===== src/rtl/control_unit_seq.sv =====
// control_unit_seq -- D-stage decode and D->E control pipeline register for the RV32 core.
//
// Purpose:
//   Decodes op/funct3/funct7 combinationally in D and registers the control word into E.
//   The register supports stall, flush and bubble insertion. With CTRL_MULDIV_EN defined,
//   a small sequencer holds RV32M ops in E for MUL_CYCLES / DIV_CYCLES cycles. While it
//   does so it raises busy_o as a stall request to the hazard unit.
//
// Configuration macro:
//   CTRL_MULDIV_EN  defined   : RV32M decode plus the IDLE/BUSY sequencer.
//                   undefined : funct7=0000001 on OP is illegal; busy_o, MulDivE and MulDivOpE
//                               are tied 0 and no FSM/counter exists.
//
// Ports:
//   clk, rst_n            core clock, asynchronous active-low reset
//   instr_valid           D-stage instruction valid
//   op, funct3, funct7    instruction fields
//   stall_in, flush_in    hazard-unit hold / clear of the D/E register
//   ImmSrcD               combinational immediate select for the D-stage extend unit
//   *E outputs            registered E-stage control word
//   busy_o                multi-cycle mul/div stall request (Moore)

module control_unit_seq #(
    parameter int unsigned MUL_CYCLES = 2,
    parameter int unsigned DIV_CYCLES = 8
) (
    input  logic       clk,
    input  logic       rst_n,
    input  logic       instr_valid,
    input  logic [6:0] op,
    input  logic [2:0] funct3,
    input  logic [6:0] funct7,
    input  logic       stall_in,
    input  logic       flush_in,
    output logic [2:0] ImmSrcD,
    output logic       RegWriteE,
    output logic [1:0] ResultSrcE,
    output logic       MemWriteE,
    output logic       JumpE,
    output logic       BranchE,
    output logic [2:0] BranchCondE,
    output logic [3:0] ALUControlE,
    output logic       ALUSrcE,
    output logic       ALUSrcAE,
    output logic       JALRInstrE,
    output logic [2:0] AddressingControlE,
    output logic       MulDivE,
    output logic [2:0] MulDivOpE,
    output logic       IllegalE,
    output logic       busy_o
);

    if (MUL_CYCLES < 1 || DIV_CYCLES < 1) begin : g_bad_cfg
        $error("MUL_CYCLES and DIV_CYCLES must be at least 1");
    end

`ifdef CTRL_MULDIV_EN
    localparam bit MulDivOn = 1'b1;
`else
    localparam bit MulDivOn = 1'b0;
`endif

    typedef struct packed {
        logic       reg_write;
        logic [1:0] result_src;
        logic       mem_write;
        logic       jump;
        logic       branch;
        logic [2:0] branch_cond;
        logic [3:0] alu_control;
        logic       alu_src;
        logic       alu_src_a;
        logic       jalr;
        logic [2:0] addr_ctrl;
        logic       illegal;
    } ctrl_t;

    ctrl_t      w_dec;
    ctrl_t      w_next;
    ctrl_t      r_ctrl;
    logic [2:0] w_imm_src;
    logic       w_ill;
    logic       w_busy;
    logic       w_load;

    // Shared funct3 -> ALU code map for OP and OP-IMM; sra selects the arithmetic right shift.
    function automatic logic [3:0] alu_base(input logic [2:0] f3, input logic sra);
        logic [3:0] code;
        code = 4'b0000;
        case (f3)
            3'b000:  code = 4'b0000;
            3'b001:  code = 4'b0111;
            3'b010:  code = 4'b0101;
            3'b011:  code = 4'b0110;
            3'b100:  code = 4'b0100;
            3'b101:  code = sra ? 4'b1011 : 4'b1000;
            3'b110:  code = 4'b0011;
            default: code = 4'b0010;
        endcase
        return code;
    endfunction

    always_comb begin
        w_dec     = '0;
        w_imm_src = 3'b000;
        w_ill     = 1'b0;
        case (op)
            7'b0110011: begin
                w_dec.reg_write = 1'b1;
                if (funct7 == 7'b0000000) begin
                    w_dec.alu_control = alu_base(funct3, 1'b0);
                end else if (funct7 == 7'b0100000) begin
                    if (funct3 == 3'b000)      w_dec.alu_control = 4'b0001;
                    else if (funct3 == 3'b101) w_dec.alu_control = 4'b1011;
                    else                       w_ill = 1'b1;
                end else if (!(MulDivOn && funct7 == 7'b0000001)) begin
                    w_ill = 1'b1;
                end
            end
            7'b0010011: begin
                w_dec.reg_write   = 1'b1;
                w_dec.alu_src     = 1'b1;
                w_dec.alu_control = alu_base(funct3, funct7[5]);
            end
            7'b0000011: begin
                w_dec.reg_write  = 1'b1;
                w_dec.result_src = 2'b01;
                w_dec.alu_src    = 1'b1;
                w_dec.addr_ctrl  = funct3;
                if (funct3 == 3'b011 || funct3 == 3'b110 || funct3 == 3'b111) w_ill = 1'b1;
            end
            7'b0100011: begin
                w_dec.mem_write = 1'b1;
                w_dec.alu_src   = 1'b1;
                w_dec.addr_ctrl = funct3;
                w_imm_src       = 3'b001;
                if (funct3 > 3'b010) w_ill = 1'b1;
            end
            7'b1100011: begin
                w_dec.branch      = 1'b1;
                w_dec.alu_control = 4'b0001;
                w_dec.branch_cond = funct3;
                w_imm_src         = 3'b010;
                if (funct3 == 3'b010 || funct3 == 3'b011) w_ill = 1'b1;
            end
            7'b1101111: begin
                w_dec.jump       = 1'b1;
                w_dec.reg_write  = 1'b1;
                w_dec.result_src = 2'b10;
                w_imm_src        = 3'b011;
            end
            7'b1100111: begin
                w_dec.jump       = 1'b1;
                w_dec.jalr       = 1'b1;
                w_dec.reg_write  = 1'b1;
                w_dec.result_src = 2'b10;
                w_dec.alu_src    = 1'b1;
            end
            7'b0110111: begin
                w_dec.reg_write   = 1'b1;
                w_dec.alu_control = 4'b1111;
                w_dec.alu_src     = 1'b1;
                w_imm_src         = 3'b100;
            end
            7'b0010111: begin
                w_dec.reg_write = 1'b1;
                w_dec.alu_src_a = 1'b1;
                w_dec.alu_src   = 1'b1;
                w_imm_src       = 3'b100;
            end
            default: w_ill = 1'b1;
        endcase
        // Illegal instructions travel as a bubble that only carries the illegal flag.
        if (w_ill) begin
            w_dec         = '0;
            w_dec.illegal = 1'b1;
        end
        if (!instr_valid) w_imm_src = 3'b000;
    end

    assign ImmSrcD = w_imm_src;
    assign w_next  = instr_valid ? w_dec : '0;
    assign w_load  = !flush_in && !w_busy && !stall_in;

    always_ff @(posedge clk or negedge rst_n) begin
        if (!rst_n) begin
            r_ctrl <= '0;
        end else if (flush_in) begin
            r_ctrl <= '0;
        end else if (w_load) begin
            r_ctrl <= w_next;
        end
    end

`ifdef CTRL_MULDIV_EN
    localparam int unsigned MaxCyc = (MUL_CYCLES > DIV_CYCLES) ? MUL_CYCLES : DIV_CYCLES;
    localparam int unsigned CNT_W  = $clog2(MaxCyc + 1);

    typedef enum logic [0:0] {StIdle, StBusy} state_e;

    state_e           r_state;
    state_e           w_state_d;
    logic [CNT_W-1:0] r_cnt;
    logic [CNT_W-1:0] w_cnt_d;
    logic [CNT_W-1:0] w_n_m1;
    logic             w_m_dec;
    logic             r_muldiv;
    logic [2:0]       r_muldiv_op;

    assign w_m_dec = instr_valid && (op == 7'b0110011) && (funct7 == 7'b0000001);
    assign w_n_m1  = funct3[2] ? CNT_W'(DIV_CYCLES - 1) : CNT_W'(MUL_CYCLES - 1);
    assign w_busy  = (r_state == StBusy);

    always_comb begin
        w_state_d = r_state;
        w_cnt_d   = r_cnt;
        unique case (r_state)
            StIdle: begin
                // Single-cycle ops (N=1) never enter BUSY.
                if (w_load && w_m_dec && (w_n_m1 != '0)) begin
                    w_state_d = StBusy;
                    w_cnt_d   = w_n_m1;
                end
            end
            StBusy: begin
                w_cnt_d = r_cnt - 1'b1;
                if (r_cnt == CNT_W'(1)) w_state_d = StIdle;
            end
            default: w_state_d = StIdle;
        endcase
        if (flush_in) begin
            w_state_d = StIdle;
            w_cnt_d   = '0;
        end
    end

    always_ff @(posedge clk or negedge rst_n) begin
        if (!rst_n) begin
            r_state     <= StIdle;
            r_cnt       <= '0;
            r_muldiv    <= 1'b0;
            r_muldiv_op <= 3'b000;
        end else begin
            r_state <= w_state_d;
            r_cnt   <= w_cnt_d;
            if (flush_in) begin
                r_muldiv    <= 1'b0;
                r_muldiv_op <= 3'b000;
            end else if (w_load) begin
                r_muldiv    <= w_m_dec;
                r_muldiv_op <= w_m_dec ? funct3 : 3'b000;
            end
        end
    end

    assign MulDivE   = r_muldiv;
    assign MulDivOpE = r_muldiv_op;
`else
    assign w_busy    = 1'b0;
    assign MulDivE   = 1'b0;
    assign MulDivOpE = 3'b000;
`endif

    assign busy_o             = w_busy;
    assign RegWriteE          = r_ctrl.reg_write;
    assign ResultSrcE         = r_ctrl.result_src;
    assign MemWriteE          = r_ctrl.mem_write;
    assign JumpE              = r_ctrl.jump;
    assign BranchE            = r_ctrl.branch;
    assign BranchCondE        = r_ctrl.branch_cond;
    assign ALUControlE        = r_ctrl.alu_control;
    assign ALUSrcE            = r_ctrl.alu_src;
    assign ALUSrcAE           = r_ctrl.alu_src_a;
    assign JALRInstrE         = r_ctrl.jalr;
    assign AddressingControlE = r_ctrl.addr_ctrl;
    assign IllegalE           = r_ctrl.illegal;

endmodule

===== config.mk =====
export PLATFORM = asap7
export DESIGN_NAME = control_unit_seq
export DESIGN_NICKNAME = d
export VERILOG_FILES = /design/src/rtl/control_unit_seq.sv
export SDC_FILE = /design/constraint.sdc
export NUM_CORES = 1
export LEC_CHECK = 0
export ABC_AREA = 0
export BUFFER_PORTS_ARGS = -buffer_cell BUFx2_ASAP7_75t_R
export CORE_AREA = 1 1 7.8 8
export CORNER = WC
export DETAILED_ROUTE_END_ITERATION = 16
export DIE_AREA = 0 0 8.8 9
export PLACE_DENSITY_LB_ADDON = 0.1
export SYNTH_ARGS = -nofsm -noshare
export SYNTH_HDL_FRONTEND = slang
export SYNTH_SLANG_ARGS = --single-unit

===== constraint.sdc =====
# times in ps, capacitances in fF
create_clock -name clk -period 376 [get_ports clk]
set_input_delay 56.4 -clock clk [delete_from_list [all_inputs] [get_ports clk]]
set_output_delay 56.4 -clock clk [all_outputs]
set_load 2 [all_outputs]

===== asap7_excerpts/config.mk =====
# From asap7/config.mk (excerpt)
# A value set with ?= is a default, which the design's own settings replace.
export DONT_USE_CELLS          = *x1p*_ASAP7* *xp*_ASAP7*
export DONT_USE_CELLS          += SDF* ICG*
export IO_PLACER_H             ?= M4
export IO_PLACER_V             ?= M5
export MIN_ROUTING_LAYER       ?= M2
export MIN_CLK_ROUTING_LAYER   ?= M4
export MAX_ROUTING_LAYER       ?= M7

===== asap7_excerpts/tech.lef =====
# From asap7/lef/asap7_tech_1x_201209.lef (excerpt)
LAYER M1
  TYPE ROUTING ;
  DIRECTION VERTICAL ;
  PITCH 0.036 ;
  WIDTH 0.018 ;
END M1
LAYER M2
  TYPE ROUTING ;
  DIRECTION HORIZONTAL ;
  WIDTH 0.018 ;
  PITCH 0.045 0.036 ;
END M2
LAYER M3
  TYPE ROUTING ;
  DIRECTION VERTICAL ;
  PITCH 0.036 ;
  WIDTH 0.018 ;
END M3
LAYER M4
  TYPE ROUTING ;
  DIRECTION HORIZONTAL ;
  PITCH 0.048 ;
  WIDTH 0.024 ;
END M4
LAYER M5
  TYPE ROUTING ;
  DIRECTION VERTICAL ;
  PITCH 0.048 ;
  WIDTH 0.024 ;
END M5
LAYER M6
  TYPE ROUTING ;
  DIRECTION HORIZONTAL ;
  PITCH 0.064 ;
  WIDTH 0.032 ;
END M6
LAYER M7
  TYPE ROUTING ;
  DIRECTION VERTICAL ;
  PITCH 0.064 ;
  WIDTH 0.032 ;
  TYPE ROUTING ;
  DIRECTION VERTICAL ;
END M7
# From asap7/lef/asap7sc7p5t_28_R_1x_220121a.lef (excerpt)
SITE asap7sc7p5t
  CLASS CORE ;
  SIZE 0.054 BY 0.270 ;
END asap7sc7p5t

===== asap7_excerpts/setRC.tcl =====
# From asap7/setRC.tcl (excerpt)
# Resistance in kohm and capacitance in fF, per um of wire. Final timing uses extracted values instead.
set_layer_rc -layer M2 -resistance 4.62311E-02 -capacitance 1.84542E-01
set_layer_rc -layer M3 -resistance 3.63251E-02 -capacitance 1.53955E-01
set_layer_rc -layer M4 -resistance 2.03083E-02 -capacitance 1.89434E-01
set_layer_rc -layer M5 -resistance 1.93005E-02 -capacitance 1.71593E-01
set_layer_rc -layer M6 -resistance 1.18619E-02 -capacitance 1.76146E-01
set_layer_rc -layer M7 -resistance 1.25311E-02 -capacitance 1.47030E-01
set_wire_rc -signal -resistance 3.23151E-02 -capacitance 1.73323E-01
set_wire_rc -clock -resistance 5.13971E-02 -capacitance 1.44549E-01

===== asap7_excerpts/cells.lib =====
/* Excerpt of the cell library that the flow read, with its values unchanged. Cells: for some kinds
   of gate, the type with the most instances after synthesis of the first run. Some cells of the
   worst setup path after layout of the first run are included. Delay tables are given for some arcs
   of that path, cut to the rows and columns near its slews and loads. All files have the units and
   conditions of the first. Everything else is left out. */
/* asap7/lib/NLDM/asap7sc7p5t_AO_RVT_SS_nldm_211120.lib.gz */
library (asap7sc7p5t_AO_RVT_SS_nldm_211120) {
  delay_model : table_lookup;
  capacitive_load_unit (1,ff);
  leakage_power_unit : "1pW";
  time_unit : "1ps";
  voltage_unit : "1V";
  input_threshold_pct_fall : 50;
  input_threshold_pct_rise : 50;
  nom_temperature : 100;
  nom_voltage : 0.63;
  output_threshold_pct_fall : 50;
  output_threshold_pct_rise : 50;
  slew_lower_threshold_pct_fall : 10;
  slew_lower_threshold_pct_rise : 10;
  slew_upper_threshold_pct_fall : 90;
  slew_upper_threshold_pct_rise : 90;
  operating_conditions (PVT_0P63V_100C) {
    process : 1;
    temperature : 100;
    voltage : 0.63;
  }
  cell (AO32x1_ASAP7_75t_R) {
    area : 0.11664;
    leakage_power () {
      value : 1602.66;
    }
    pin (Y) {
      direction : output;
      function : "(A1 * A2 * A3) + (B1 * B2)";
    }
    pin (A1) {
      direction : input;
      capacitance : 0.466978;
      rise_capacitance : 0.464106;
      fall_capacitance : 0.466978;
    }
    pin (A2) {
      direction : input;
      capacitance : 0.382854;
      rise_capacitance : 0.382854;
      fall_capacitance : 0.380172;
    }
    pin (A3) {
      direction : input;
      capacitance : 0.431154;
      rise_capacitance : 0.431154;
      fall_capacitance : 0.427334;
    }
    pin (B1) {
      direction : input;
      capacitance : 0.415392;
      rise_capacitance : 0.415392;
      fall_capacitance : 0.415157;
    }
    pin (B2) {
      direction : input;
      capacitance : 0.373094;
      rise_capacitance : 0.373094;
      fall_capacitance : 0.368904;
    }
  }
}
/* asap7/lib/NLDM/asap7sc7p5t_INVBUF_RVT_SS_nldm_220122.lib.gz */
library (asap7sc7p5t_INVBUF_RVT_SS_nldm_211120) {
  lu_table_template (delay_template_7x7_x1) {
    variable_1 : input_net_transition;
    variable_2 : total_output_net_capacitance;
  }
  cell (BUFx2_ASAP7_75t_R) {
    area : 0.0729;
    leakage_power () {
      value : 1885.9;
    }
    pin (Y) {
      direction : output;
      function : "A";
      timing () {
        related_pin : "A";
        timing_sense : positive_unate;
        timing_type : combinational;
        cell_rise (delay_template_7x7_x1) {
          index_1 ("5, 10");
          index_2 ("2.88, 5.76, 11.52");
          values ( \
            "29.7048, 39.3654, 58.0474", \
            "31.6256, 41.1868, 59.9505" \
          );
        }
        cell_fall (delay_template_7x7_x1) {
          index_1 ("10, 20, 40");
          index_2 ("1.44, 2.88");
          values ( \
            "29.3422, 33.9744", \
            "32.9584, 37.607", \
            "39.9892, 44.6455" \
          );
        }
      }
    }
    pin (A) {
      direction : input;
      capacitance : 0.5065;
      rise_capacitance : 0.5065;
      fall_capacitance : 0.506375;
    }
  }
  cell (INVx1_ASAP7_75t_R) {
    area : 0.04374;
    leakage_power () {
      value : 707.158;
    }
    pin (Y) {
      direction : output;
      function : "!A";
    }
    pin (A) {
      direction : input;
      capacitance : 0.578766;
      rise_capacitance : 0.578766;
      fall_capacitance : 0.578112;
    }
  }
}
/* asap7/lib/NLDM/asap7sc7p5t_OA_RVT_SS_nldm_211120.lib.gz */
library (asap7sc7p5t_OA_RVT_SS_nldm_211120) {
  lu_table_template (delay_template_7x7_x1) {
    variable_1 : input_net_transition;
    variable_2 : total_output_net_capacitance;
  }
  cell (OA21x2_ASAP7_75t_R) {
    area : 0.10206;
    pin (Y) {
      direction : output;
      function : "(A1 * B) + (A2 * B)";
      timing () {
        related_pin : "A2";
        timing_sense : positive_unate;
        timing_type : combinational;
        cell_fall (delay_template_7x7_x1) {
          index_1 ("20, 40");
          index_2 ("1.44, 2.88");
          values ( \
            "40.2472, 45.5464", \
            "46.4492, 51.7218" \
          );
        }
      }
    }
    pin (A1) {
      direction : input;
      capacitance : 0.513005;
      rise_capacitance : 0.508331;
      fall_capacitance : 0.513005;
    }
    pin (A2) {
      direction : input;
      capacitance : 0.542924;
      rise_capacitance : 0.542924;
      fall_capacitance : 0.542145;
    }
    pin (B) {
      direction : input;
      capacitance : 0.531608;
      rise_capacitance : 0.531608;
      fall_capacitance : 0.525547;
    }
  }
}
/* asap7/lib/NLDM/asap7sc7p5t_SEQ_RVT_SS_nldm_220123.lib */
library (asap7sc7p5t_SEQ_RVT_SS_nldm_220123) {
  cell (DFFASRHQNx1_ASAP7_75t_R) {
    area : 0.37908;
    leakage_power () {
      value : 4004.39;
    }
    pin (QN) {
      direction : output;
      function : "IQN";
    }
    pin (CLK) {
      direction : input;
      capacitance : 0.433982;
      rise_capacitance : 0.433982;
      fall_capacitance : 0.433396;
    }
    pin (D) {
      direction : input;
      capacitance : 0.527811;
      rise_capacitance : 0.527811;
      fall_capacitance : 0.521693;
    }
    pin (RESETN) {
      direction : input;
      capacitance : 0.704025;
      rise_capacitance : 0.704025;
      fall_capacitance : 0.701066;
    }
    pin (SETN) {
      direction : input;
      capacitance : 1.02641;
      rise_capacitance : 1.02641;
      fall_capacitance : 1.0259;
    }
    ff (IQN,IQNN) {
      clear : "!SETN";
      clocked_on : "CLK";
      next_state : "!D";
      preset : "!RESETN";
    }
  }
}
/* asap7/lib/NLDM/asap7sc7p5t_SIMPLE_RVT_SS_nldm_211120.lib.gz */
library (asap7sc7p5t_SIMPLE_RVT_SS_nldm_211120) {
  lu_table_template (delay_template_7x7_x1) {
    variable_1 : input_net_transition;
    variable_2 : total_output_net_capacitance;
  }
  cell (NAND3x1_ASAP7_75t_R) {
    area : 0.16038;
    pin (Y) {
      direction : output;
      function : "(!A) + (!B) + (!C)";
      timing () {
        related_pin : "C";
        timing_sense : negative_unate;
        timing_type : combinational;
        cell_rise (delay_template_7x7_x1) {
          index_1 ("10, 20");
          index_2 ("2.88, 5.76, 11.52");
          values ( \
            "36.7622, 55.5866, 92.689", \
            "40.155, 58.9851, 96.0636" \
          );
        }
      }
    }
    pin (A) {
      direction : input;
      capacitance : 1.2053;
      rise_capacitance : 1.2042;
      fall_capacitance : 1.2053;
    }
    pin (B) {
      direction : input;
      capacitance : 1.17111;
      rise_capacitance : 1.17111;
      fall_capacitance : 1.12726;
    }
    pin (C) {
      direction : input;
      capacitance : 1.11928;
      rise_capacitance : 1.11928;
      fall_capacitance : 1.06684;
    }
  }
  cell (NOR2x1_ASAP7_75t_R) {
    area : 0.08748;
    pin (Y) {
      direction : output;
      function : "(!A * !B)";
      timing () {
        related_pin : "B";
        timing_sense : negative_unate;
        timing_type : combinational;
        cell_fall (delay_template_7x7_x1) {
          index_1 ("40, 80");
          index_2 ("0.72, 1.44");
          values ( \
            "20.5977, 25.8017", \
            "27.8939, 35.2207" \
          );
        }
      }
    }
    pin (A) {
      direction : input;
      capacitance : 0.940205;
      rise_capacitance : 0.913092;
      fall_capacitance : 0.940205;
    }
    pin (B) {
      direction : input;
      capacitance : 0.955654;
      rise_capacitance : 0.955654;
      fall_capacitance : 0.953931;
    }
  }
  cell (NOR3x1_ASAP7_75t_R) {
    area : 0.16038;
    pin (Y) {
      direction : output;
      function : "(!A * !B * !C)";
      timing () {
        related_pin : "A";
        timing_sense : negative_unate;
        timing_type : combinational;
        cell_fall (delay_template_7x7_x1) {
          index_1 ("40, 80");
          index_2 ("1.44, 2.88, 5.76");
          values ( \
            "27.818, 35.7612, 49.8393", \
            "37.7588, 48.6215, 65.2838" \
          );
        }
      }
    }
    pin (A) {
      direction : input;
      capacitance : 1.23665;
      rise_capacitance : 1.23665;
      fall_capacitance : 1.23195;
    }
    pin (B) {
      direction : input;
      capacitance : 1.19875;
      rise_capacitance : 1.16281;
      fall_capacitance : 1.19875;
    }
    pin (C) {
      direction : input;
      capacitance : 1.15363;
      rise_capacitance : 1.11065;
      fall_capacitance : 1.15363;
    }
  }
}

# Word level (Yosys, flattened, before mapping)
# Index checks and enable logic that the tools add are counted.
[op_classes] bitwise=0 addsub=0 magnitude_cmp=1 reduce_logical=15 eq_ne=17 mux=31 n_shift=0 div=0 n_mul=0
[ops] cell="$mux W20" count=4
[ops] cell="$pmux W4 S7" count=2
[ops] cell="$eq A7 B6 Y1 const B" count=4
[ops] cell="$eq A7 B7 Y1 const B" count=3
[ops] cell="$mux W4" count=5
[ops] cell="$pmux W4 S4" count=1
[ops] cell="$eq A7 B5 Y1 const B" count=2
[ops] cell="$mux W1" count=13
[ops] cell="$eq A3 B3 Y1 const B" count=4
[ops] cell="$pmux W3 S4" count=1
[ops] cell="$eq A7 B2 Y1 const B" count=1
[ops] cell="$logic_not A7 Y1" count=1
[ops] cell="$reduce_or A7 Y1" count=1
[ops] cell="$eq A3 B2 Y1 const B" count=2
[ops] cell="$mux W3" count=2
[ops] cell="$reduce_or A2 Y1" count=3
[ops] cell="$reduce_or A6 Y1" count=1
[ops] cell="$pmux W1 S5" count=1
[ops] cell="$reduce_or A5 Y1" count=1
[ops] cell="$pmux W2 S2" count=1
[ops] cell="$eq A3 B1 Y1 const B" count=1
[ops] cell="$gt A3 B2 Y1 const B" count=1
[ops] cell="$logic_not A3 Y1" count=1
[ops] cell="$logic_or A1 B1 Y1" count=3
[ops] cell="4 further kinds" count=5
[totals] output_inout_bits=28 register_bits=20 latch_bits=0 in_bits=22 mem_bits_ro=0 mem_count=0 ram_bits=0

# Depth between registers and ports, before layout
# Gate-level depths: netlist of the first run.
[logic_depth] ltp_word=10 mapped_depth=7

# Least setup slack after synthesis of the first run
# Ideal clock, no wire load.
[synth_timing] path_kind="input to register" startpoint="input funct7[1]" endpoint="register r_ctrl, in the netlist ALUControlE[2]" setup_time_ps=33.0 t_arrival_ps=348.5 n_path_buf=1 slack_ps=-5.5 stages=6 cell_sequence="OR4x1 > OR3x1 > OAI21x1 > AND5x1 > AO32x1 > BUFx3"
[synth_via] elab_chain_len=8 elab_cells_between_ends=12
[synth_rtl] element="start, declared" line="32" text="input logic [6:0] funct7,"
[synth_rtl] element="$eq A7 B6 Y1" line="112" text="end else if (funct7 == 7'b0100000) begin"
[synth_rtl] element="$mux W1 / $mux W4 (equally long branches)" line="112"
[synth_rtl] element="$mux W1 / $mux W4 (equally long branches)" line="110" text="if (funct7 == 7'b0000000) begin"
[synth_rtl] element="$pmux W1 S5 / $pmux W4 S4 (equally long branches)" line="107" text="case (op)"
[synth_rtl] element="$mux W20 *" line="174" text="if (w_ill) begin"
[synth_rtl] element="$mux W20 *" line="182" text="assign w_next = instr_valid ? w_dec : '0;"
[synth_rtl] element="$mux W20 *" line="190" text="end else if (w_load) begin"
[synth_rtl] element="$mux W20 *" line="188" text="end else if (flush_in) begin"
[synth_rtl] element="end signal, assigned" line="191" text="r_ctrl <= w_next;"
[synth_rtl] element="end, declared" line="80" text="ctrl_t r_ctrl;"
# Every way passes the cells marked *; elsewhere a longest branch is shown, timed or not. The select of a mux whose other input is x is not followed.
# A chain may end at the register's enable or synchronous reset.

# Worst setup path after layout of the first run
[layout_timing] startpoint="input op[3]" endpoint="output ImmSrcD[0]"
[layout_via] elab_chain_len=4 elab_cells_between_ends=8
[layout_rtl] element="start, declared" line="30" text="input logic [6:0] op,"
[layout_rtl] element="$eq A7 B5 Y1 / $eq A7 B6 Y1 (equally long branches)" line="107"
[layout_rtl] element="$reduce_or A2 Y1 (no source line)"
[layout_rtl] element="$pmux W3 S4 *" line="107"
[layout_rtl] element="$mux W3 *" line="178" text="if (!instr_valid) w_imm_src = 3'b000;"
[layout_rtl] element="end, declared" line="35" text="output logic [2:0] ImmSrcD,"
# Every way passes the cells marked *; elsewhere a longest branch is shown, timed or not.

# Use of the excerpt's cells after synthesis of the first run
[synth_cells_by_type] cell_type="INVx1" count=28 area_um2=1.225
[synth_cells_by_type] cell_type="DFFASRHQNx1" count=19 area_um2=7.203
[synth_cells_by_type] cell_type="AO32x1" count=13 area_um2=1.516
[synth_cells_by_type] cell_type="BUFx2" count=11 area_um2=0.802
[synth_cells_by_type] cell_type="OA21x2" count=8 area_um2=0.816
[synth_cells_by_type] cell_type="NOR2x1" count=3 area_um2=0.262
[synth_cells_by_type] cell_type="NOR3x1" count=2 area_um2=0.321
[synth_cells_by_type] cell_type="NAND3x1" count=1 area_um2=0.160
[synth_cells_by_type] cell_type="other types (29)" count=82 area_um2=9.200
[synth_cells_by_type] cell_type="all cells" count=167 area_um2=21.506

# Cell delays on the worst setup path of the routed design of the first run
# Loads are pin plus wire capacitance. Wire resistance can move a delay away from a plain table lookup.
[layout_path_start] path_kind="input to output" input_arrival_ps=56.4
[layout_arcs] cell_type="BUFx2" pins="A -> Y" edge_in_out="rise -> rise" input_wire_delay_ps=0.0 input_transition_ps=0.1 load_cap_fF=5.95 cell_delay_ps=38.0
[layout_arcs] cell_type="NOR3x1" pins="A -> Y" edge_in_out="rise -> fall" input_wire_delay_ps=0.4 input_transition_ps=49.1 load_cap_fF=2.24 cell_delay_ps=34.8
[layout_arcs] cell_type="BUFx2" pins="A -> Y" edge_in_out="fall -> fall" input_wire_delay_ps=0.2 input_transition_ps=38.0 load_cap_fF=1.09 cell_delay_ps=38.1
[layout_arcs] cell_type="NAND3x1" pins="C -> Y" edge_in_out="fall -> rise" input_wire_delay_ps=0.0 input_transition_ps=13.4 load_cap_fF=2.89 cell_delay_ps=37.9
[layout_arcs] cell_type="NOR2x1" pins="B -> Y" edge_in_out="rise -> fall" input_wire_delay_ps=0.3 input_transition_ps=59.6 load_cap_fF=1.34 cell_delay_ps=29.5
[layout_arcs] cell_type="OA21x2" pins="A2 -> Y" edge_in_out="fall -> fall" input_wire_delay_ps=0.1 input_transition_ps=28.6 load_cap_fF=0.59 cell_delay_ps=39.8
[layout_arcs] cell_type="BUFx2" pins="A -> Y" edge_in_out="fall -> fall" input_wire_delay_ps=0.0 input_transition_ps=13.5 load_cap_fF=2.18 cell_delay_ps=32.9
[layout_capture] t_arrival_ps=308.7 required_ps=319.6 slack_ps=10.9

==> results_dict.tcl, run 1 <==
set metrics [dict create \
    dp_hpwl_um 381.2 \
    insertion_delay_ps 69 \
    final.min_clock_period_ps 365.1 \
    maxCapViolCount 0 \
    async_reset_ff_frac 1.000 \
    syn_area_per_cell_um2 0.1288 \
    yosysSeqAreaShare 0.3349 \
    io_pins 50 \
    drtIter0Drc 16 \
    arrival_ps 309 \
    ys_warn_count 1 \
    drv_slew 0 \
    final_cells 283 \
    gp_congestion 0.4970 \
    dp_cells 278 \
    synthTopCellsByArea "DFFASRHQNx1, AO32x1, INVx1, OA21x2, BUFx2" \
    status "completed" \
    worst_setup_path_end_kind "primary output" \
    via_per_inst 6.057 \
    drive_gt1_frac 0.4464 \
    diodes 0 \
    clk_path_buf_depth 2 \
    max_freq_mhz 2739 \
    setup_viol 0 \
    ctsResizeCount 0 \
    cp-start-kind "input port" \
    initial_core_util 0.4720 \
    synthFlopType "DFFASRHQNx1" \
    synth_top_cell_by_area "DFFASRHQNx1" \
    die-width_um 8.800 \
    grt_start_max_net_pins 20 \
    postPlaceCellArea_um2 26.27 \
    clk_pin_slew_ps 55 \
    path_class "in -> out" \
    slew-limit-headroom 0.5919 \
    nets 256 \
    worstPathMaxFanout 4 \
    hp-class "in -> async" \
    overflow 0 \
    syn_inst 167 \
    numCtsBuffers 3 \
    largest_reg_flops 4 \
    cts_tree "built" \
    required_ps 320 \
    num_rows 25 \
    hold_slack_ps 17.19 \
    root_buffer "BUFx2" \
    drc 0 \
    ir_drop_mv 1.197 \
    tightest_slew_ps 130.6 \
    min_period_over_period 0.9709 \
    track_usage 0.07358 \
    hold_viol_final 0 \
    wl_per_cell_um 1.587 \
    drt-pass1-iter-count 2 \
    ant_nets 0 \
    syn_to_final_growth_pct 24.47 \
    grt_pass1_wl_um 742 \
    coreArea_um2 45.56 \
    dr_total_vias 1714 \
    first_global_vias 1652 \
    power.static_leakage_nw 305.3 \
    netlist_area_um2 21.51 \
    rsz0062_at_grt "false" \
    port_buffers 44 \
    ys_types 37 \
    wl_um 449 \
    cts.sinks 19 \
    htreeDepth 1 \
    die_area_um2 79.20 \
    skew_ps 0 \
    final_cell_area_um2 26.77 \
    synth-seq-cells 19 \
    die_h_um 9 \
    reg2reg_depth 3 \
    worst_slack_ps 10.93 \
    cellPowerDensity_nw_per_um2 2904 \
    post-place-ws_ps -14.90 \
    synth_top_area_frac 0.3349 \
]
[metal layers]
| metal | track usage | routed length [um] | part of all wire |
|---|---|---|---|
| M2 | 0.1561 | 164 | 0.37 |
| M3 | 0.1466 | 216 | 0.48 |
| M4 | 0.02344 | 44 | 0.098 |
| M5 | 0.03375 | 23 | 0.051 |
| M6 | 0 | 0 | 0 |
| M7 | 0 | 0 | 0 |
[final timing paths]
| path | from | end | slack (ps) |
|---|---|---|---|
| min | rst_n | IllegalE$_DFFE_PN0P_ | 17 |
| min in group clk | stall_in | ALUControlE[2]$_DFFE_PN0P_ | 30 |
| min reg2reg | BranchCondE[0]$_DFFE_PN0P_ | BranchCondE[0]$_DFFE_PN0P_ | 83 |
| max in group asynchronous | rst_n | ALUControlE[1]$_DFFE_PN0P_ | 320 |
| max reg2reg | ALUControlE[1]$_DFFE_PN0P_ | ALUControlE[1]$_DFFE_PN0P_ | 168 |
| max | op[3] | ImmSrcD[0] | 11 |
[where the power goes]
part	leakage, nW	switching, mW	internal, mW
sequential	34.4	0.000206	0.0259
combinational	264	0.0129	0.00872
clock	7.07	0.0146	0.0151
[Yosys cell counts (2+ instances only)]
| cell | number |
|---|---|
| AND2x2 | 8 |
| AND3x1 | 6 |
| AND4x1 | 3 |
| AND4x2 | 4 |
| AND5x1 | 5 |
| AND5x2 | 2 |
| AO21x1 | 4 |
| AO32x1 | 13 |
| BUFx2 | 11 |
| BUFx3 | 9 |
| BUFx6f | 3 |
| DFFASRHQNx1 | 19 |
| INVx1 | 28 |
| INVx2 | 2 |
| NAND2x1 | 2 |
| NOR2x1 | 3 |
| NOR2x2 | 2 |
| NOR3x1 | 2 |
| OA211x2 | 3 |
| OA21x2 | 8 |
| OAI21x1 | 3 |
| OAI22x1 | 4 |
| OR3x1 | 7 |
| OR4x1 | 3 |
[through the flow]
stage | power [mW] | utilization | setup TNS, ps
6_report | 0.07774 | 0.5875 | 0
5_1_grt | 0.08107 | 0.5875 | 0
4_1_cts | 0.07828 | 0.5875 | 0
3_5_place_dp | 0.04864 | 0.5766 | -77.79
3_3_place_gp | 0.04832 | 0.5766 | -30.27
2_1_floorplan | 0.04173 | - | 0
[timing repair]
item	in CTS	in global routing
endpoints found under the hold margin	19	0
setup buffers	0	0
endpoints found under the setup margin	0	1
hold buffers	1	0
[cells in the final DEF (no fill, tap or decap)]
cell         instances
BUFx2               66
INVx1               28
DFFASRHQNx1         19
TIEHIx1             19
AO32x1              13
AND2x2               8
OA21x2               8
OR3x1                7
AND3x1               6
AND5x1               5
TIELOx1              5
AND4x2               4
AO21x1               4
OAI22x1              4
NOR2x1               3
OR4x1                3
OAI21x1              3
AND4x1               3
OA211x2              3
NOR2x2               2
AND5x2               2
INVx2                2
NOR3x1               2
NAND2x1              2
INVx4                1
AND2x4               1
NAND3x1              1
AO221x1              1
XOR2x2               1
AOI221x1             1
AO31x2               1
OA33x2               1
OR2x2                1
BUFx10               1
BUFx6f               1
BUFx3                1
[final cells by class]
| class | instances | area [um^2] |
|---|---|---|
| Inverter | 31 | 1.429 |
| Fill cell | 261 | 18.79 |
| Tap cell | 50 | 1.458 |
| Sequential cell | 19 | 7.203 |
| Clock buffer | 4 | 0.4228 |
| Timing Repair Buffer | 65 | 4.826 |
| Multi-Input combinational cell | 90 | 10.38 |
| Tie cell | 24 | 1.050 |
[critical path: stages]
cell and delay, ps:
BUFx2 38, NOR3x1 35, BUFx2 38, NAND3x1 38
NOR2x1 30, OA21x2 40, BUFx2 33
[cells by family after synthesis]
logic type,share of synthesized area
buf+inv,0.1783
other cells,0.004068
flops,0.3349
simple gates,0.2569
compound gates,0.2183
xor+xnor,0.007458
Power figures use the tool's default switching activity.
==> inputs of run 2 (changes only) <==
--- a/config.mk
+++ b/config.mk
@@ -7,11 +7,11 @@
 export LEC_CHECK = 0
 export ABC_AREA = 0
 export BUFFER_PORTS_ARGS = -buffer_cell BUFx2_ASAP7_75t_R
-export CORE_AREA = 1 1 7.8 8
+export CORE_AREA = 1 1 7.5 7.7
 export CORNER = WC
 export DETAILED_ROUTE_END_ITERATION = 16
-export DIE_AREA = 0 0 8.8 9
-export PLACE_DENSITY_LB_ADDON = 0.1
+export DIE_AREA = 0 0 8.5 8.7
+export PLACE_DENSITY_LB_ADDON = 0.08
 export SYNTH_ARGS = -nofsm -noshare
 export SYNTH_HDL_FRONTEND = slang
 export SYNTH_SLANG_ARGS = --single-unit
==> constraint.sdc (replaced) <==
# times in ps, capacitances in fF
create_clock -name clk -period 410 [get_ports clk]
set_input_delay 61.5 -clock clk [delete_from_list [all_inputs] [get_ports clk]]
set_output_delay 61.5 -clock clk [all_outputs]
set_load 0.5 [all_outputs]
==> results_dict.tcl, run 2 (synthesis gave the netlist of run 1 again) <==
set metrics [dict create \
    syn_to_final_growth_pct 19.39 \
    pwr-share-seq 0.347 \
    dp_hpwl_um 359.5 \
    drc 0 \
    die-width_um 8.500 \
    required_ps 349 \
    hold_viol_final 0 \
    maxCapViolCount 0 \
    port_buffers 44 \
    hp-class "in -> async" \
    final_cell_area_um2 25.68 \
    crit_family "simple AND/OR/NAND/NOR gates" \
    worstPathMaxFanout 12 \
    grt_start_max_net_pins 20 \
    dr.max_layer_used "M5" \
    diodes 0 \
    drv_slew 0 \
    final_util 0.6166 \
    num_rows 24 \
    drt-pass1-iter-count 3 \
    coreArea_um2 41.64 \
    rr_endpoint "ALUControlE[1]$_DFFE_PN0P_" \
    setup_viol 0 \
    hold_slack_ps 22.96 \
    grt_pass1_wl_um 689 \
    die_area_um2 73.95 \
    finalSetupTns_ps 0 \
    overflow 0 \
    worst_slack_ps 43.48 \
    layout_commonest_cell "BUFx2" \
    die_h_um 8.700 \
    numCtsBuffers 3 \
    crit_path_max_incr_delay_ps 81 \
    skew_ps 0 \
    multi_input_area_um2 10.38 \
    tightest_slew_ps 129.0 \
    fillers 266 \
    htreeDepth 1 \
    clk_path_buf_depth 2 \
    p_sw_mw 0.02428 \
    drive_gt1_frac 0.4136 \
    dr_total_vias 1655 \
    reg2reg_depth 3 \
    final_cell_mix "BUFx2, INVx1, DFFASRHQNx1, TIEHIx1, AO32x1" \
    cts_tree "built" \
    drtIter0Drc 43 \
    path_class "in -> out" \
    insertion_delay_ps 68 \
    clk_pin_slew_ps 53 \
    postPlaceCellArea_um2 25.18 \
    root_buffer "BUFx2" \
    first_global_vias 1517 \
    internal_power_mw 0.04444 \
    critPathSlowestCell "AND5x1" \
    route.m3.wl_um 201 \
    nets 243 \
    slew-limit-headroom 0.5968 \
    power.static_leakage_nw 285.4 \
    min_period_over_period 0.8940 \
    arrival_ps 305 \
    combPwrFrac 0.259 \
    final.min_clock_period_ps 366.5 \
    post-place-ws_ps 10.31 \
    switching_share 0.3518 \
    r2r_start "ALUControlE[1]$_DFFE_PN0P_" \
    ir_drop_mv 0.8262 \
    ctsResizeCount 0 \
    rsz0062_at_grt "false" \
    max_freq_mhz 2728 \
    cellPowerDensity_nw_per_um2 2687 \
    crit_buf_inv 2 \
    ant_nets 0 \
    largest_reg_flops 4 \
    seq_area_um2 7.203 \
    cp_common_cell "BUFx2" \
    drt-m2-wl_um 148 \
    timing.reg2reg.setup_slack_ps 202 \
    cts.sinks 19 \
    wl_per_cell_um 1.582 \
    via_per_inst 6.175 \
    initial_core_util 0.5165 \
    worst_setup_path_end_kind "primary output" \
    wl_um 424 \
    p_clk_frac 0.394 \
    wl_m4_um 50 \
    track_usage 0.07326 \
    io_pins 50 \
    status "completed" \
    gp_congestion 0.5078 \
    cp-start-kind "input port" \
    worstPathCellList "BUFx2 > AND2x4 > AND5x1 > AND2x2 > OA21x2 > BUFx2" \
]
-- run 2: cell count changes in the layout (fill, tap and decap cells not counted), sizes merged --
cell  change
BUF      -13
-- run 2: layout make-up --
| type | count | share of cell area |
|---|---|---|
| sequential | 19 | 0.2805 |
| tap | 48 | 0.05451 |
| clock buffer | 4 | 0.01647 |
| inverter | 31 | 0.05565 |
| tie | 24 | 0.04089 |
| timing repair buffer | 52 | 0.1476 |
| multi-input combinational | 90 | 0.4043 |
-- run 2: metal layers --
layer,GRT usage,up-vias
M1,-,661
M2,0.1610,864
M3,0.1383,105
M4,0.02389,25
M5,0.03708,0
M6,0,0
M7,0,-
-- run 2: metrics by stage --
stage	power [mW]	std cells
floorplan	0.03769	189
global placement	0.04229	263
detailed placement	0.04245	263
CTS	0.06950	268
global route	0.07131	268
finish	0.06900	268
-- run 2: what timing repair did --
item	in CTS	in global routing
hold endpoints to repair	4	0
setup buffers	0	0
setup endpoints to repair	0	0
hold buffers	1	0
-- run 2: power groups by stage --
stage | sequential [mW] | combinational (mW) | clock (mW)
after floorplan | 0.0247 | 0.0129 | 0
after global placement | 0.0248 | 0.0175 | 0
after detailed placement | 0.0248 | 0.0177 | 0
after CTS | 0.0239 | 0.0178 | 0.0277
after global routing | 0.0239 | 0.0189 | 0.0284
final | 0.0239 | 0.0179 | 0.0272
-- run 2: worst max path at each step --
stage	startpoint	depth (start not counted)	slack [ps]	end
5_1_grt	op[1]	6	36	ImmSrcD[0]
3_5_place_dp	op[3]	6	10	BranchCondE[0]$_DFFE_PN0P_
2_1_floorplan	funct7[1]	6	23	ALUControlE[2]$_DFFE_PN0P_
3_3_place_gp	op[3]	6	16	BranchCondE[2]$_DFFE_PN0P_
4_1_cts	op[1]	6	44	ImmSrcD[0]
6_report	op[1]	6	43	ImmSrcD[0]
==> inputs of run 3 (changes only) <==
==> constraint.sdc (replaced) <==
# times in ps, capacitances in fF
create_clock -name clk -period 360 [get_ports clk]
set_input_delay 54 -clock clk [delete_from_list [all_inputs] [get_ports clk]]
set_output_delay 54 -clock clk [all_outputs]
set_load 0.5 [all_outputs]
==> results_dict.tcl, run 3 (synthesis gave the netlist of run 1 again) <==
set metrics [dict create \
    io_pins 50 \
    htreeDepth 1 \
    clk_pin_slew_ps 49 \
    cts_tree "built" \
    port_buffers 44 \
    cellPowerDensity_nw_per_um2 2973 \
    dr_total_vias 1797 \
    required_ps 306 \
    first_global_vias 1784 \
    power.static_leakage_nw 313.1 \
    largest_reg_flops 4 \
    cts.sinks 19 \
    final_cells 288 \
    nets 263 \
    gp_congestion 0.5039 \
    die-width_um 8.500 \
    skew_ps 0 \
    cp-start-kind "input port" \
    ir_drop_mv 1.320 \
    numCtsBuffers 3 \
    maxCapViolCount 0 \
    grt_pass1_wl_um 751 \
    path_class "in -> out" \
    setup_viol 0 \
    final_util 0.6558 \
    final.min_clock_period_ps 343.7 \
    overflow 0 \
    drv_slew 0 \
    drt-pass1-iter-count 4 \
    worstPathMaxFanout 4 \
    num_rows 24 \
    dp_cells 280 \
    die_area_um2 73.95 \
    wl_um 455 \
    drive_gt1_frac 0.4667 \
    via_per_inst 6.240 \
    diodes 0 \
    clk_path_buf_depth 2 \
    fillers 252 \
    max_freq_mhz 2910 \
    slew-limit-headroom 0.5916 \
    status "completed" \
    die_h_um 8.700 \
    seq_area_um2 7.203 \
    drtIter0Drc 28 \
    multi_input_area_um2 10.51 \
    rsz0062_at_grt "false" \
    hp-class "in -> async" \
    ant_nets 0 \
    track_usage 0.07951 \
    dp_hpwl_um 395.2 \
    tightest_slew_ps 130.7 \
    layout_commonest_cell "BUFx2" \
    insertion_delay_ps 68 \
    worst_setup_path_end_kind "primary output" \
    hold_viol_final 0 \
    syn_to_final_growth_pct 26.98 \
    grt_start_max_net_pins 20 \
    finalPower_mw 0.08119 \
    finalSetupTns_ps 0 \
    coreArea_um2 41.64 \
    drc 0 \
    min_period_over_period 0.9546 \
    arrival_ps 290 \
    final_cell_mix "BUFx2, INVx1, DFFASRHQNx1, TIEHIx1, AO32x1" \
    initial_core_util 0.5165 \
    wl_per_cell_um 1.580 \
    root_buffer "BUFx2" \
]
-- run 3: routing by layer --
| metal | vias to the layer above | global-route usage | wire, um |
|---|---|---|---|
| M1 | 700 | - | - |
| M2 | 954 | 0.1619 | 150 |
| M3 | 115 | 0.1623 | 226 |
| M4 | 28 | 0.02622 | 51 |
| M5 | 0 | 0.03766 | 27 |
| M6 | 0 | 0 | 0 |
| M7 | - | 0 | 0 |
-- run 3: cell type report --
cell class,count,share of cell area
Timing Repair Buffer,72,0.1938
Sequential cell,19,0.2637
Tie cell,24,0.03844
Inverter,31,0.05232
Clock buffer,4,0.01548
Tap cell,48,0.05125
Multi-Input combinational cell,90,0.3849
-- run 3: worst max-delay path, stage by stage --
cell     delay (ps)
BUFx2            38
NOR3x1           31
BUFx2            40
NAND3x2          31
NOR2x1           27
OA21x2           39
BUFx2            28
-- run 3: timing repair --
| item | in CTS | in global routing |
|---|---|---|
| endpoints found under the hold margin | 19 | 0 |
| resized for setup | 0 | 1 |
| setup buffers | 0 | 3 |
| hold buffers | 1 | 0 |
| setup endpoints to repair | 0 | 1 |
-- run 3: path summary, 6_finish.rpt --
kind,startpoint,to,slack [ps],cells past startpoint
max reg2reg,ALUControlE[1]$_DFFE_PN0P_,ALUControlE[1]$_DFFE_PN0P_,147,3
min in group clk,stall_in,ALUControlE[2]$_DFFE_PN0P_,30,2
max in group asynchronous,rst_n,AddressingControlE[2]$_DFFE_PN0P_,307,2
max,op[3],ImmSrcD[0],16,7
min reg2reg,BranchCondE[0]$_DFFE_PN0P_,BranchCondE[0]$_DFFE_PN0P_,81,1
min,rst_n,RegWriteE$_DFFE_PN0P_,15,2
-- run 3: per-stage QoR --
stage	instance area (um^2)	hold slack [ps]	setup WS, ps
after global routing	27.31	16.87	6.468
after floorplan	22.47	25.75	-9.374
final	27.31	14.75	16.34
after global placement	26.46	77.81	-17.71
after CTS	26.96	15.21	0.5910
after detailed placement	26.46	79.93	-25.52
-- run 3: where the power goes --
group	internal [mW]	switching (mW)	leakage, nW
combinational	0.00973	0.0131	272
sequential	0.0270	0.000203	34.4
clock	0.0158	0.0150	7.07
total	0.0526	0.0283	313
